===== src/rtl/addr_unit.sv =====
// addr_unit: address-generation stage between the LS reservation station and
// the memory side. Computes vj+a, keeps ops in program order in a small FIFO,
// and drains the head to the load buffer (loads) or the ROB (store addresses).

`ifndef NOP
`define NOP 6'd0
`endif
`ifndef LB
`define LB  6'd11
`endif
`ifndef LHU
`define LHU 6'd15
`endif
`ifndef SB
`define SB  6'd16
`endif
`ifndef SW
`define SW  6'd18
`endif

module addr_unit #(
    parameter int ID_WIDTH  = 32,
    parameter int ROB_WIDTH = 4,
    parameter int OP_WIDTH  = 6,
    parameter int DEPTH     = 4
) (
    input  logic                 clk_in,
    input  logic                 rst_in,
    input  logic                 rdy_in,
    output logic                 addrunit_rdy_out,
    input  logic [ID_WIDTH-1:0]  rs_addrunit_a_in,
    input  logic [ID_WIDTH-1:0]  rs_addrunit_vj_in,
    input  logic [ROB_WIDTH-1:0] rs_addrunit_dest_in,
    input  logic [OP_WIDTH-1:0]  rs_addrunit_opcode_in,
    input  logic                 rob_addrunit_rst_in,
    input  logic                 lbuffer_addrunit_rdy_in,
    output logic                 addrunit_lbuffer_en_out,
    output logic [ID_WIDTH-1:0]  addrunit_lbuffer_addr_out,
    output logic [ROB_WIDTH-1:0] addrunit_lbuffer_dest_out,
    output logic [OP_WIDTH-1:0]  addrunit_lbuffer_op_out,
    output logic                 addrunit_rob_en_out,
    output logic [ROB_WIDTH-1:0] addrunit_rob_h_out,
    output logic [ID_WIDTH-1:0]  addrunit_rob_addr_out,
    output logic [OP_WIDTH-1:0]  addrunit_rob_op_out
);

    localparam int PTR_W = (DEPTH > 1) ? $clog2(DEPTH) : 1;
    localparam int CNT_W = PTR_W + 1;
    localparam logic [CNT_W-1:0] FULL_CNT = CNT_W'(DEPTH);
    localparam logic [CNT_W-1:0] RDY_LIM  = CNT_W'(DEPTH - 2);
    localparam logic [OP_WIDTH-1:0] OP_NOP = OP_WIDTH'(`NOP);
    localparam logic [OP_WIDTH-1:0] OP_LB  = OP_WIDTH'(`LB);
    localparam logic [OP_WIDTH-1:0] OP_LHU = OP_WIDTH'(`LHU);
    localparam logic [OP_WIDTH-1:0] OP_SB  = OP_WIDTH'(`SB);
    localparam logic [OP_WIDTH-1:0] OP_SW  = OP_WIDTH'(`SW);

    // opcode class decode
    function automatic logic is_load(input logic [OP_WIDTH-1:0] op);
        return (op >= OP_LB) && (op <= OP_LHU);
    endfunction

    function automatic logic is_store(input logic [OP_WIDTH-1:0] op);
        return (op >= OP_SB) && (op <= OP_SW);
    endfunction

    logic [ID_WIDTH-1:0]  addr_mem_r [DEPTH];
    logic [ROB_WIDTH-1:0] dest_mem_r [DEPTH];
    logic [OP_WIDTH-1:0]  op_mem_r   [DEPTH];
    logic [PTR_W-1:0]     head_r;
    logic [PTR_W-1:0]     tail_r;
    logic [CNT_W-1:0]     count_r;

    logic                 head_valid_s;
    logic                 head_load_s;
    logic                 pop_s;
    logic                 pop_load_s;
    logic                 pop_store_s;
    logic                 push_s;
    logic [CNT_W-1:0]     count_next_s;
    logic [ID_WIDTH-1:0]  eff_addr_s;

    // head pop / tail push decisions for the normal (non-frozen, non-flush) path
    always_comb begin
        head_valid_s = 1'b0;
        head_load_s  = 1'b0;
        pop_load_s   = 1'b0;
        pop_store_s  = 1'b0;
        pop_s        = 1'b0;
        push_s       = 1'b0;
        count_next_s = count_r;
        eff_addr_s   = rs_addrunit_vj_in + rs_addrunit_a_in;

        head_valid_s = (count_r != {CNT_W{1'b0}});
        head_load_s  = is_load(op_mem_r[head_r]);
        if (head_valid_s) begin
            // a stalled load also blocks every store queued behind it
            if (head_load_s) begin
                pop_load_s = lbuffer_addrunit_rdy_in;
            end else begin
                pop_store_s = 1'b1;
            end
        end else begin
            pop_load_s  = 1'b0;
            pop_store_s = 1'b0;
        end
        pop_s = pop_load_s | pop_store_s;

        if (is_load(rs_addrunit_opcode_in) || is_store(rs_addrunit_opcode_in)) begin
            // full FIFO accepts only when the head leaves in the same cycle
            push_s = (count_r != FULL_CNT) || pop_s;
        end else begin
            push_s = 1'b0;
        end

        case ({push_s, pop_s})
            2'b10:   count_next_s = count_r + CNT_W'(1);
            2'b01:   count_next_s = count_r - CNT_W'(1);
            default: count_next_s = count_r;
        endcase
    end

    // FIFO state and registered outputs: reset, freeze, flush, then enqueue/dequeue
    always_ff @(posedge clk_in) begin
        if (rst_in) begin
            for (int i = 0; i < DEPTH; i++) begin
                addr_mem_r[i] <= {ID_WIDTH{1'b0}};
                dest_mem_r[i] <= {ROB_WIDTH{1'b0}};
                op_mem_r[i]   <= OP_NOP;
            end
            head_r                    <= {PTR_W{1'b0}};
            tail_r                    <= {PTR_W{1'b0}};
            count_r                   <= {CNT_W{1'b0}};
            addrunit_rdy_out          <= 1'b1;
            addrunit_lbuffer_en_out   <= 1'b0;
            addrunit_lbuffer_addr_out <= {ID_WIDTH{1'b0}};
            addrunit_lbuffer_dest_out <= {ROB_WIDTH{1'b0}};
            addrunit_lbuffer_op_out   <= OP_NOP;
            addrunit_rob_en_out       <= 1'b0;
            addrunit_rob_h_out        <= {ROB_WIDTH{1'b0}};
            addrunit_rob_addr_out     <= {ID_WIDTH{1'b0}};
            addrunit_rob_op_out       <= OP_NOP;
        end else if (!rdy_in) begin
            addrunit_lbuffer_en_out <= 1'b0;
            addrunit_rob_en_out     <= 1'b0;
        end else if (rob_addrunit_rst_in) begin
            head_r                  <= {PTR_W{1'b0}};
            tail_r                  <= {PTR_W{1'b0}};
            count_r                 <= {CNT_W{1'b0}};
            addrunit_rdy_out        <= 1'b1;
            addrunit_lbuffer_en_out <= 1'b0;
            addrunit_rob_en_out     <= 1'b0;
        end else begin
            addrunit_lbuffer_en_out <= pop_load_s;
            addrunit_rob_en_out     <= pop_store_s;
            if (pop_load_s) begin
                addrunit_lbuffer_addr_out <= addr_mem_r[head_r];
                addrunit_lbuffer_dest_out <= dest_mem_r[head_r];
                addrunit_lbuffer_op_out   <= op_mem_r[head_r];
            end
            if (pop_store_s) begin
                addrunit_rob_addr_out <= addr_mem_r[head_r];
                addrunit_rob_h_out    <= dest_mem_r[head_r];
                addrunit_rob_op_out   <= op_mem_r[head_r];
            end
            if (pop_s) begin
                head_r <= head_r + PTR_W'(1);
            end
            if (push_s) begin
                addr_mem_r[tail_r] <= eff_addr_s;
                dest_mem_r[tail_r] <= rs_addrunit_dest_in;
                op_mem_r[tail_r]   <= rs_addrunit_opcode_in;
                tail_r             <= tail_r + PTR_W'(1);
            end
            count_r          <= count_next_s;
            // one slot of slack: RS may already be issuing when it sees rdy drop
            addrunit_rdy_out <= (count_next_s <= RDY_LIM);
        end
    end

endmodule


===== config.mk =====
export PLATFORM = ihp-sg13g2
export DESIGN_NAME = addr_unit
export DESIGN_NICKNAME = d
export VERILOG_FILES = /design/src/rtl/addr_unit.sv
export SDC_FILE = /design/constraint.sdc
export NUM_CORES = 1
export LEC_CHECK = 0
export ABC_AREA = 1
export BUFFER_PORTS_ARGS = -buffer_cell sg13g2_buf_2
export CORE_ASPECT_RATIO = 1.25
export CORE_UTILIZATION = 30
export CTS_BUF_LIST = sg13g2_buf_8
export CTS_CLUSTER_SIZE = 7
export DETAILED_ROUTE_END_ITERATION = 6
export PLACE_DENSITY = 0.53
export SYNTH_ARGS = -nofsm -noshare
export SYNTH_HDL_FRONTEND = slang
export SYNTH_SLANG_ARGS = --single-unit

===== constraint.sdc =====
create_clock -name clk_in -period 3 [get_ports clk_in]
set_input_delay 0 -clock clk_in [delete_from_list [all_inputs] [get_ports clk_in]]
set_output_delay 0 -clock clk_in [all_outputs]
set_load 0.02 [all_outputs]

==> metrics.yaml, run 1 <==
slew_viol_final: 0
drc: 0
antenna_left: 0
dpl_cell_area_um2: 26800
core_area_um2: 75800
grt_pass1_wl_mm: 77.7
min_period_ns: 2.67
grt_pass1_vias: 11500
clk_latency_ns: 0.29
dr.pass1.iters: 5
power.total_w: 0.00747
syn_avg_cell_area_um2: 15.1
max_cap_violations: 0
min_to: "addr_mem_r[3][4]"
seq_area_frac_synth_pct: 54.7
overflow: 0
row_count: 81
wirelength_mm: 51.5
worst-path-stages: 19
max_freq_ghz: 0.375
fin_tns_setup_ns: 0
ys_types: 27
post-cts-setup-buffers: 0
final_area_um2: 28200
post-dp-hpwl_mm: 40.7
setup_viol: 0
tritoncts: "built"
port_buffers: 163
vdd_drop_max_mv: 3.92
min_from: "rs_addrunit_a_in[4]"
max_slew.worst_pin.slew_ns: 0.596
slowest_delay_ns: 0.26
critPathArrivalTime_ns: 2.83
cts.sinks: 258
fanout_violations: 0
powerDensity_nw_per_um2: 265
crit_family: "simple AND/OR/NAND/NOR gates"
synthesis.area_um2: 23100
die_area_um2: 97800
skew_ns: 0.00853
die_h_um: 345
cp_cell_sequence: "buf_2, o21ai_1, a21oi_1, a21oi_1, o21ai_1, nand3b_1, nand2_1, nand2_1, o21ai_1, nor2_1, inv_1, nor2_1, nand2_1, inv_1, nor2_1, buf_4, buf_1, nand2_1, o21ai_1"
p_clk_share_pct: 28.4
globalplace.congestion: 0.474
critPathKind: "reg2reg"
p_leak_nw: 3070
cp-end-kind: "register"
vias: 11100
synthTopCellsByArea: "dfrbpq_1, o21ai_1, a21oi_1"
nNetsFinal: 2132
antenna_found_initial: 0
synth_largest_area_cell: "dfrbpq_1"
groute.usage.overall_pct: 6.86
slew_headroom_pct: 76.2
final_common_cell: "o21ai_1"
pwr-share-seq_pct: 63.9
timing.hold.ws_ns: 0.107
p_sw_share_pct: 17.8
vias_per_cell: 5.39
holdCritPathClass: "in2reg"
r2r_end: "addr_mem_r[2][9]"
clock_path_buffers: 3
rrSetupSlack_ns: 0.33
cts_max_level: 3
final_core_util_pct: 37.1
die_x_um: 283
critPathBufInv: 5
ys_ff_latch: 258
status: "finished clean"
synth_top_area_share_pct: 54.7
taps: 0
most-common-layout-cells: "o21ai_1, dfrbpq_1, tiehi"
drt_iter0_drc: 428
cts_made_buffers: 46
combPwrFrac_pct: 7.7
ios: 166
syn-instance-count: 1531
cp.required_ns: 3.16
start_kind: "register"
wire_per_inst_um: 25.1
yosysWarnings: 1
p_int_w: 0.00613
cts.clk_slew.worst_paths_ns: 0.03
drive_above_1_share_pct: 12.7
cts.repair.resized: 0
cts_hold_buf: 12
switching_power_w: 0.00133
n_antenna_cell: 0
rsz0062_at_grt: "no"
reg2regPathDepth: 19
period_share_pct: 89.0
start_util_pct: 30.5
hold_viol_final: 0
whs_path_depth: 5
cts-root-buf: "buf_8"
grt_start_max_net_pins: 9
crit_path_top_delay_cell: "dfrbpq_1"
path_max_fanout: 8
area_delta_synth_final_pct: 21.9
## logic make-up (layout without fill, tap and decap cells)
logic type             after synthesis  after routing  synth area share, %
AO/OA/AOI/OAI                      543            543                 21.6
XOR/XNOR                            16             16                 1.01
buffers and inverters              253            519                 6.81
flip-flops                         258            258                 54.7
multiplexers                         3              3                0.236
other                                2            260               0.0628
AND/OR/NAND/NOR                    456            456                 15.6
## final cells by class
cell class | count | area, um^2
Tie cell | 260 | 1890
Sequential cell | 258 | 12600
Clock inverter | 1 | 5.44
Fill cell | 4996 | 47700
Clock buffer | 49 | 1160
Multi-Input combinational cell | 1018 | 8880
Timing Repair Buffer | 315 | 2770
Inverter | 154 | 838
## registers in the layout (all words and copies together), names as in the netlist, named ones only
signal and flops:
addrunit_rob_op_out 5, head_r 2, addrunit_rdy_out 1, addrunit_lbuffer_en_out 1, addr_mem_r 128, count_r 3, addrunit_rob_addr_out 32, op_mem_r 20
addrunit_lbuffer_addr_out 32, dest_mem_r 16, tail_r 2, addrunit_rob_h_out 4, addrunit_lbuffer_dest_out 4, addrunit_rob_en_out 1, addrunit_lbuffer_op_out 5
## power groups by stage
stage               combinational, W  clock (W)  sequential (W)
finish                      0.000572    0.00212         0.00478
global route                0.000653    0.00229         0.00478
CTS                         0.000576    0.00216         0.00477
detailed placement          0.000565          0         0.00482
global placement            0.000561          0         0.00482
floorplan                   0.000343          0         0.00483
## routing by layer
layer   track usage (%)  vias up  routed length, um
Metal1                -     6048                  -
Metal2             16.0     4908              25900
Metal3             11.8      114              24700
Metal4           0.0933        0                906
Metal5                0        -                  0
## worst min-delay path, stage by stage
cell	delay [ns]
buf_2	0.07
nand4_1	0.05
o21ai_1	0.06
nand2_1	0.11
a21oi_1	0.08
## synthesized netlist by cell type
cell / n
o21ai_1: 306
dfrbpq_1: 258
nand2_1: 252
a21oi_1: 220
inv_1: 154
buf_1: 90
nor2_1: 89
nand3_1: 38
nand2_2: 29
xnor2_1: 13
a21o_1: 12
nand2b_1: 11
nor3_1: 11
or2_1: 10
buf_2: 9
nand3b_1: 6
a22oi_1: 4
nor2b_1: 4
mux2_1: 3
nand4_1: 3
xor2_1: 3
a221oi_1: 1
and2_1: 1
and3_1: 1
nand2b_2: 1
tiehi: 1
tielo: 1
## per-stage QoR
step	cells	worst slack, ns
2_1_floorplan	1789	0.876
3_3_place_gp	1993	0.269
3_5_place_dp	1993	0.256
4_1_cts	2055	0.332
5_1_grt	2055	0.0639
6_report	2055	0.330
## how the worst max path moves through the flow
stage,endpoint,slack [ns],from
after detailed placement,addr_mem_r[2][30],0.26,rs_addrunit_vj_in[0]
after global routing,addr_mem_r[2][9],0.06,register
after floorplan,addr_mem_r[0][20],0.88,register
after CTS,addr_mem_r[2][9],0.33,register
after global placement,addr_mem_r[2][29],0.27,rs_addrunit_vj_in[0]
final,addr_mem_r[2][9],0.33,register
Power figures use the tool's default switching activity.
==> run 2: changes to the inputs <==
- CORE_UTILIZATION: 30 -> 59
- PLACE_DENSITY: 0.53 -> 0.89
- clock period: 3 -> 2.9 ns (I/O delays scaled with it)
==> run 2 against run 1 <==
  * Clock-buffer cell count stayed put
  * Flip-flop and latch count stayed put
  * First-iteration DRC count is 45% higher
  * Highest routed layer is now Metal5
  * Design area is 0.39% lower
  * Via count is 5.5% higher
  * Sequential share of layout area is 0.18 points higher
  * Global-route usage is 4.8 points higher
==> metrics.yaml, run 2 (same netlist as run 1, synthesis figures left out) <==
multi_input_area_um2: 8880
skew_ns: 0.0111
fanout_violations: 0
ios: 166
fill_cells: 1750
fin_tns_setup_ns: 0
cts_max_level: 3
drive_above_1_share_pct: 12.3
cts-root-buf: "buf_8"
taps: 0
start_kind: "register"
critPathArrivalTime_ns: 2.73
dpl_cell_area_um2: 26700
globalplace.congestion: 0.493
wire_per_inst_um: 23.7
row_count: 58
rrSetupSlack_ns: 0.30
holdCritPathClass: "in2reg"
hold_viol_final: 0
overflow: 0
core_area_um2: 38700
grt_pass1_wl_mm: 75.4
cp-end-kind: "register"
rsz0062_at_grt: "no"
critPathKind: "reg2reg"
largest_register_ffs: 128
slew_viol_final: 0
slew_headroom_pct: 84.9
setup_viol: 0
drc: 0
tritoncts: "built"
most-common-layout-cells: "o21ai_1, dfrbpq_1, tiehi"
grt_pass1_vias: 11400
seq_area_um2: 12600
post-cts-setup-buffers: 0
die_area_um2: 54300
cts.clk_slew.worst_paths_ns: 0.03
period_share_pct: 89.7
cts.sinks: 258
drt_iter0_drc: 621
port_buffers: 163
powerDensity_nw_per_um2: 274
area_delta_synth_final_pct: 21.5
die_x_um: 212
p_leak_nw: 826
wirelength_mm: 48.6
n_antenna_cell: 0
vias: 11700
final_core_util_pct: 72.5
wl_metal4_mm: 2.10
grt_start_max_net_pins: 9
cp.required_ns: 3.03
fin_cells: 2049
clk_latency_ns: 0.28
status: "finished clean"
max_freq_ghz: 0.384
antenna_left: 0
nNetsFinal: 2126
dp_cells: 1988
vias_per_cell: 5.70
start_util_pct: 59.7
final_common_cell: "o21ai_1"
cts.repair.resized: 0
min_period_ns: 2.60
dr.pass1.iters: 5
vdd_drop_max_mv: 4.82
die_h_um: 256
pre_cts_slack_ns: 0.213
final_area_um2: 28100
route.metal3.wl_mm: 21.7
regMostFlops: "addr_mem_r"
post-dp-hpwl_mm: 38.0
cts_hold_buf: 11
wl_metal2_mm: 24.7
groute.usage.overall_pct: 11.6
max_slew.worst_pin.slew_ns: 0.379
worst_slack_ns: 0.299
largestRegisters: "addr_mem_r (128), addrunit_lbuffer_addr_out (32), addrunit_rob_addr_out (32)"
path_max_fanout: 7
antenna_found_initial: 0
max_cap_violations: 0
clock_path_buffers: 3
cts_made_buffers: 46
run 2: metal layers:
layer   vias to the layer above  global-route usage (%)  part of all wire, %
Metal1                     6036                       -                    -
Metal2                     5242                    29.0                   51
Metal3                      395                    18.3                   45
Metal4                        5                   0.252                  4.3
Metal5                        -                       0                0.097
run 2: through the flow:
step	hold WS (ns)	power [W]
after floorplan	0.0764	0.00535
after detailed placement	0.178	0.00555
after global routing	0.00999	0.00787
after global placement	0.174	0.00553
final	0.0178	0.00768
after CTS	0.00153	0.00766
run 2: worst paths after layout:
| kind | end | depth (start not counted) | startpoint |
|---|---|---|---|
| setup reg to reg | dest_mem_r[0][1] | 16 | register |
| hold / removal | count_r[2] | 4 | rob_addrunit_rst_in |
| hold reg to reg | addrunit_lbuffer_op_out[4] | 1 | addrunit_lbuffer_op_out[4] |
| setup / recovery | dest_mem_r[0][1] | 16 | register |
run 2: worst max-delay path, stage by stage, from the launching register on:
cell and delay, ns:
dfrbpq_1 0.21, buf_1 0.16, buf_1 0.16, mux2_1 0.18, a21oi_1 0.10, nand3b_1 0.11, nand2_1 0.09, nand2_1 0.08
o21ai_1 0.10, nor2_1 0.12, inv_1 0.08, nor2_1 0.13, inv_1 0.09, nor3_1 0.23, inv_1 0.22, buf_1 0.23
o21ai_1 0.15
run 2: power breakdown:
group	internal, W	total, W	switching (W)
Sequential	0.00491	0.00494	0.0000322
Clock	0.00124	0.00215	0.000905
Combinational	0.000188	0.000593	0.000404
Total	0.00634	0.00768	0.00134
run 2: layout make-up:
type                       instances  area share [%]
inverter                         154            2.99
tie                              260            6.72
clock buffer                      49            4.12
clock inverter                     1          0.0194
timing repair buffer             309            9.47
multi-input combinational       1018            31.6
sequential                       258            45.0
==> run 3: changes to the inputs <==
- ABC_AREA: 1 -> unset
- CORE_UTILIZATION: 59 -> 60
- PLACE_DENSITY: 0.89 -> 0.9
==> run 3 against run 2 <==
  * Worst hold slack better by 0.00088 ns
  * Die area up 5.2%
  * Global-route usage up 0.090 points
  * Clock power about the same
  * Sequential share of layout area down 1.8 points
  * Area after synthesis up 7.9%
  * Combinational power down 16%
  * Core utilization down 0.34 points
  * Clock-buffer cell count unchanged
  * First-iteration DRC count up 38%
  * Register-to-register slack better by 0.06 ns
  * Clock skew down 0.0033 ns
  * Highest routed layer unchanged
==> metrics.yaml, run 3 <==
start_util_pct: 61.5
port_buffers: 163
antenna_found_initial: 0
slew_headroom_pct: 82.6
slew_viol_final: 0
p_sw_share_pct: 16.3
status: "finished clean"
p_int_w: 0.00627
combPwrFrac_pct: 6.7
final_common_cell: "nand2_1"
max_freq_ghz: 0.394
drc: 0
synthTopCellsByCount: "nand2_1, dfrbpq_1, o21ai_1"
fanout_violations: 0
ys_ff_latch: 258
grt_start_max_net_pins: 9
largestRegisters: "addr_mem_r (128), addrunit_lbuffer_addr_out (32), addrunit_rob_addr_out (32)"
powerDensity_nw_per_um2: 256
tritoncts: "built"
cts-root-buf: "buf_8"
grt_pass1_vias: 11700
critPathArrivalTime_ns: 2.68
fill_cells: 1722
core_area_um2: 40600
p_clk_share_pct: 28.7
taps: 0
cpMostUsedCell: "buf_1"
synthTopCellsByArea: "dfrbpq_1, nand2_1, mux4_1"
antenna_left: 0
start_kind: "register"
n_antenna_cell: 0
switching_power_w: 0.00122
yosysWarnings: 1
clock_path_buffers: 3
cts.sinks: 258
overflow: 0
skew_ns: 0.00773
min_from: "rs_addrunit_a_in[30]"
dr.pass1.iters: 5
fin_tns_setup_ns: 0
max_cap_violations: 0
die_h_um: 263
dpl_cell_area_um2: 27900
final_area_um2: 29300
multi_input_area_um2: 10900
vias: 11600
pwr-share-seq_pct: 64.6
row_count: 59
cts.clk_slew.worst_paths_ns: 0.03
drt_iter0_drc: 857
cts_hold_buf: 10
synth_top_area_share_pct: 50.7
vdd_drop_max_mv: 6.09
wirelength_mm: 51.1
clk_latency_ns: 0.28
cts_max_level: 3
syn-instance-count: 1474
crit_path_top_delay_cell: "dfrbpq_1"
p_leak_nw: 883
drive_above_1_share_pct: 12.0
setup_viol: 0
slowest_delay_ns: 0.30
synthesis.area_um2: 24900
cp_cell_sequence: "buf_1, mux4_1, inv_1, nor3_2, nor2b_2, a21oi_2, nand2b_2, or2_1, buf_1, or3_1, buf_1, buf_1, nand3b_1, o21ai_1"
cp-end-kind: "register"
seq_area_frac_synth_pct: 50.7
most-common-layout-cells: "nand2_1, dfrbpq_1, tiehi"
holdCritPathClass: "in2reg"
cts.repair.resized: 0
syn_avg_cell_area_um2: 16.9
synth_flop_cell: "dfrbpq_1"
synth_largest_area_cell: "dfrbpq_1"
wire_per_inst_um: 26.3
die_x_um: 217
max_slew.worst_pin.slew_ns: 0.436
seq_area_um2: 12600
period_share_pct: 87.6
grt_pass1_wl_mm: 79.4
globalplace.congestion: 0.535
cts_made_buffers: 46
regMostFlops: "addr_mem_r"
critPathKind: "reg2reg"
ys_types: 41
post-dp-hpwl_mm: 39.6
nNetsFinal: 2021
post-cts-setup-buffers: 0
die_area_um2: 57200
largest_register_ffs: 128
cp.required_ns: 3.04
synth.most_common_cell: "nand2_1"
ios: 166
area_delta_synth_final_pct: 17.3
min_period_ns: 2.54
hold_viol_final: 0
vias_per_cell: 5.97
groute.usage.overall_pct: 11.7
rsz0062_at_grt: "no"
path_max_fanout: 8
## run 3: cell count changes after synthesis, sizes merged, moves of 14 or more
cell / before / now
a21oi: 220 / 134
buf: 99 / 130
inv: 154 / 23
mux4: 0 / 41
nand2: 281 / 333
nand2b: 12 / 79
nand3: 38 / 23
nand3b: 6 / 23
nor2: 89 / 65
nor2b: 4 / 18
o21ai: 306 / 167
xnor2: 13 / 43
xor2: 3 / 17
## run 3: critical path, delay by kind of cell, from the launching register on
family | cells | cell delay, ns
simple gates | 6 | 0.90
buf+inv | 5 | 0.81
mux | 1 | 0.21
flops | 1 | 0.30
compound gates | 2 | 0.17
## run 3: final timing paths
check	slack, ns	depth (start not counted)	to
setup / recovery	0.36	14	addr_mem_r[0][13]
hold / removal	0.02	3	addr_mem_r[3][31]
setup reg to reg	0.36	14	addr_mem_r[0][13]
hold reg to reg	0.28	2	addr_mem_r[3][7]
## run 3: power by group through the flow
| stage | Clock [W] | Sequential (W) | Combinational (W) |
|---|---|---|---|
| floorplan | 0 | 0.00488 | 0.000358 |
| global placement | 0 | 0.00488 | 0.000466 |
| detailed placement | 0 | 0.00488 | 0.000480 |
| CTS | 0.00214 | 0.00483 | 0.000490 |
| global route | 0.00228 | 0.00483 | 0.000554 |
| finish | 0.00215 | 0.00484 | 0.000501 |
## run 3: kinds of logic (layout without fill, tap and decap cells)
logic type	count (synthesis)	in the layout	synth area share (%)
AOI/OAI and AO/OA	343	343	13.2
xor gates and xnor gates	60	60	3.49
buffers and inverters	153	365	5.40
DFF	258	258	50.7
muxes	55	55	7.28
other	2	260	0.0582
and+or+nand+nor	603	603	19.9
## run 3: area by class of cell
type	instances	area share (%)
Clock buffer	49	3.95
Inverter	23	0.428
Sequential cell	258	43.2
Multi-Input combinational cell	1061	37.4
Timing Repair Buffer	292	8.56
Tie cell	260	6.45
Clock inverter	1	0.0186
## run 3: layer usage
| metal | up-vias | wire, um | track usage (%) |
|---|---|---|---|
| Metal3 | 397 | 22500 | 17.9 |
| Metal4 | 2 | 2830 | 0.620 |
| Metal1 | 5905 | - | - |
| Metal5 | - | 17 | 0 |
| Metal2 | 5311 | 25700 | 29.7 |
## run 3: through the flow
step	power [W]	setup WS, ns	utilization [%]	std cells	hold slack [ns]
2_1_floorplan	0.00524	1.12	-	1732	0.0956
3_3_place_gp	0.00535	0.626	68.8	1884	0.187
3_5_place_dp	0.00536	0.479	68.8	1884	0.191
4_1_cts	0.00747	0.437	72.1	1944	0.00249
5_1_grt	0.00766	0.196	72.1	1944	0.0000868
6_report	0.00749	0.361	72.1	1944	0.0187
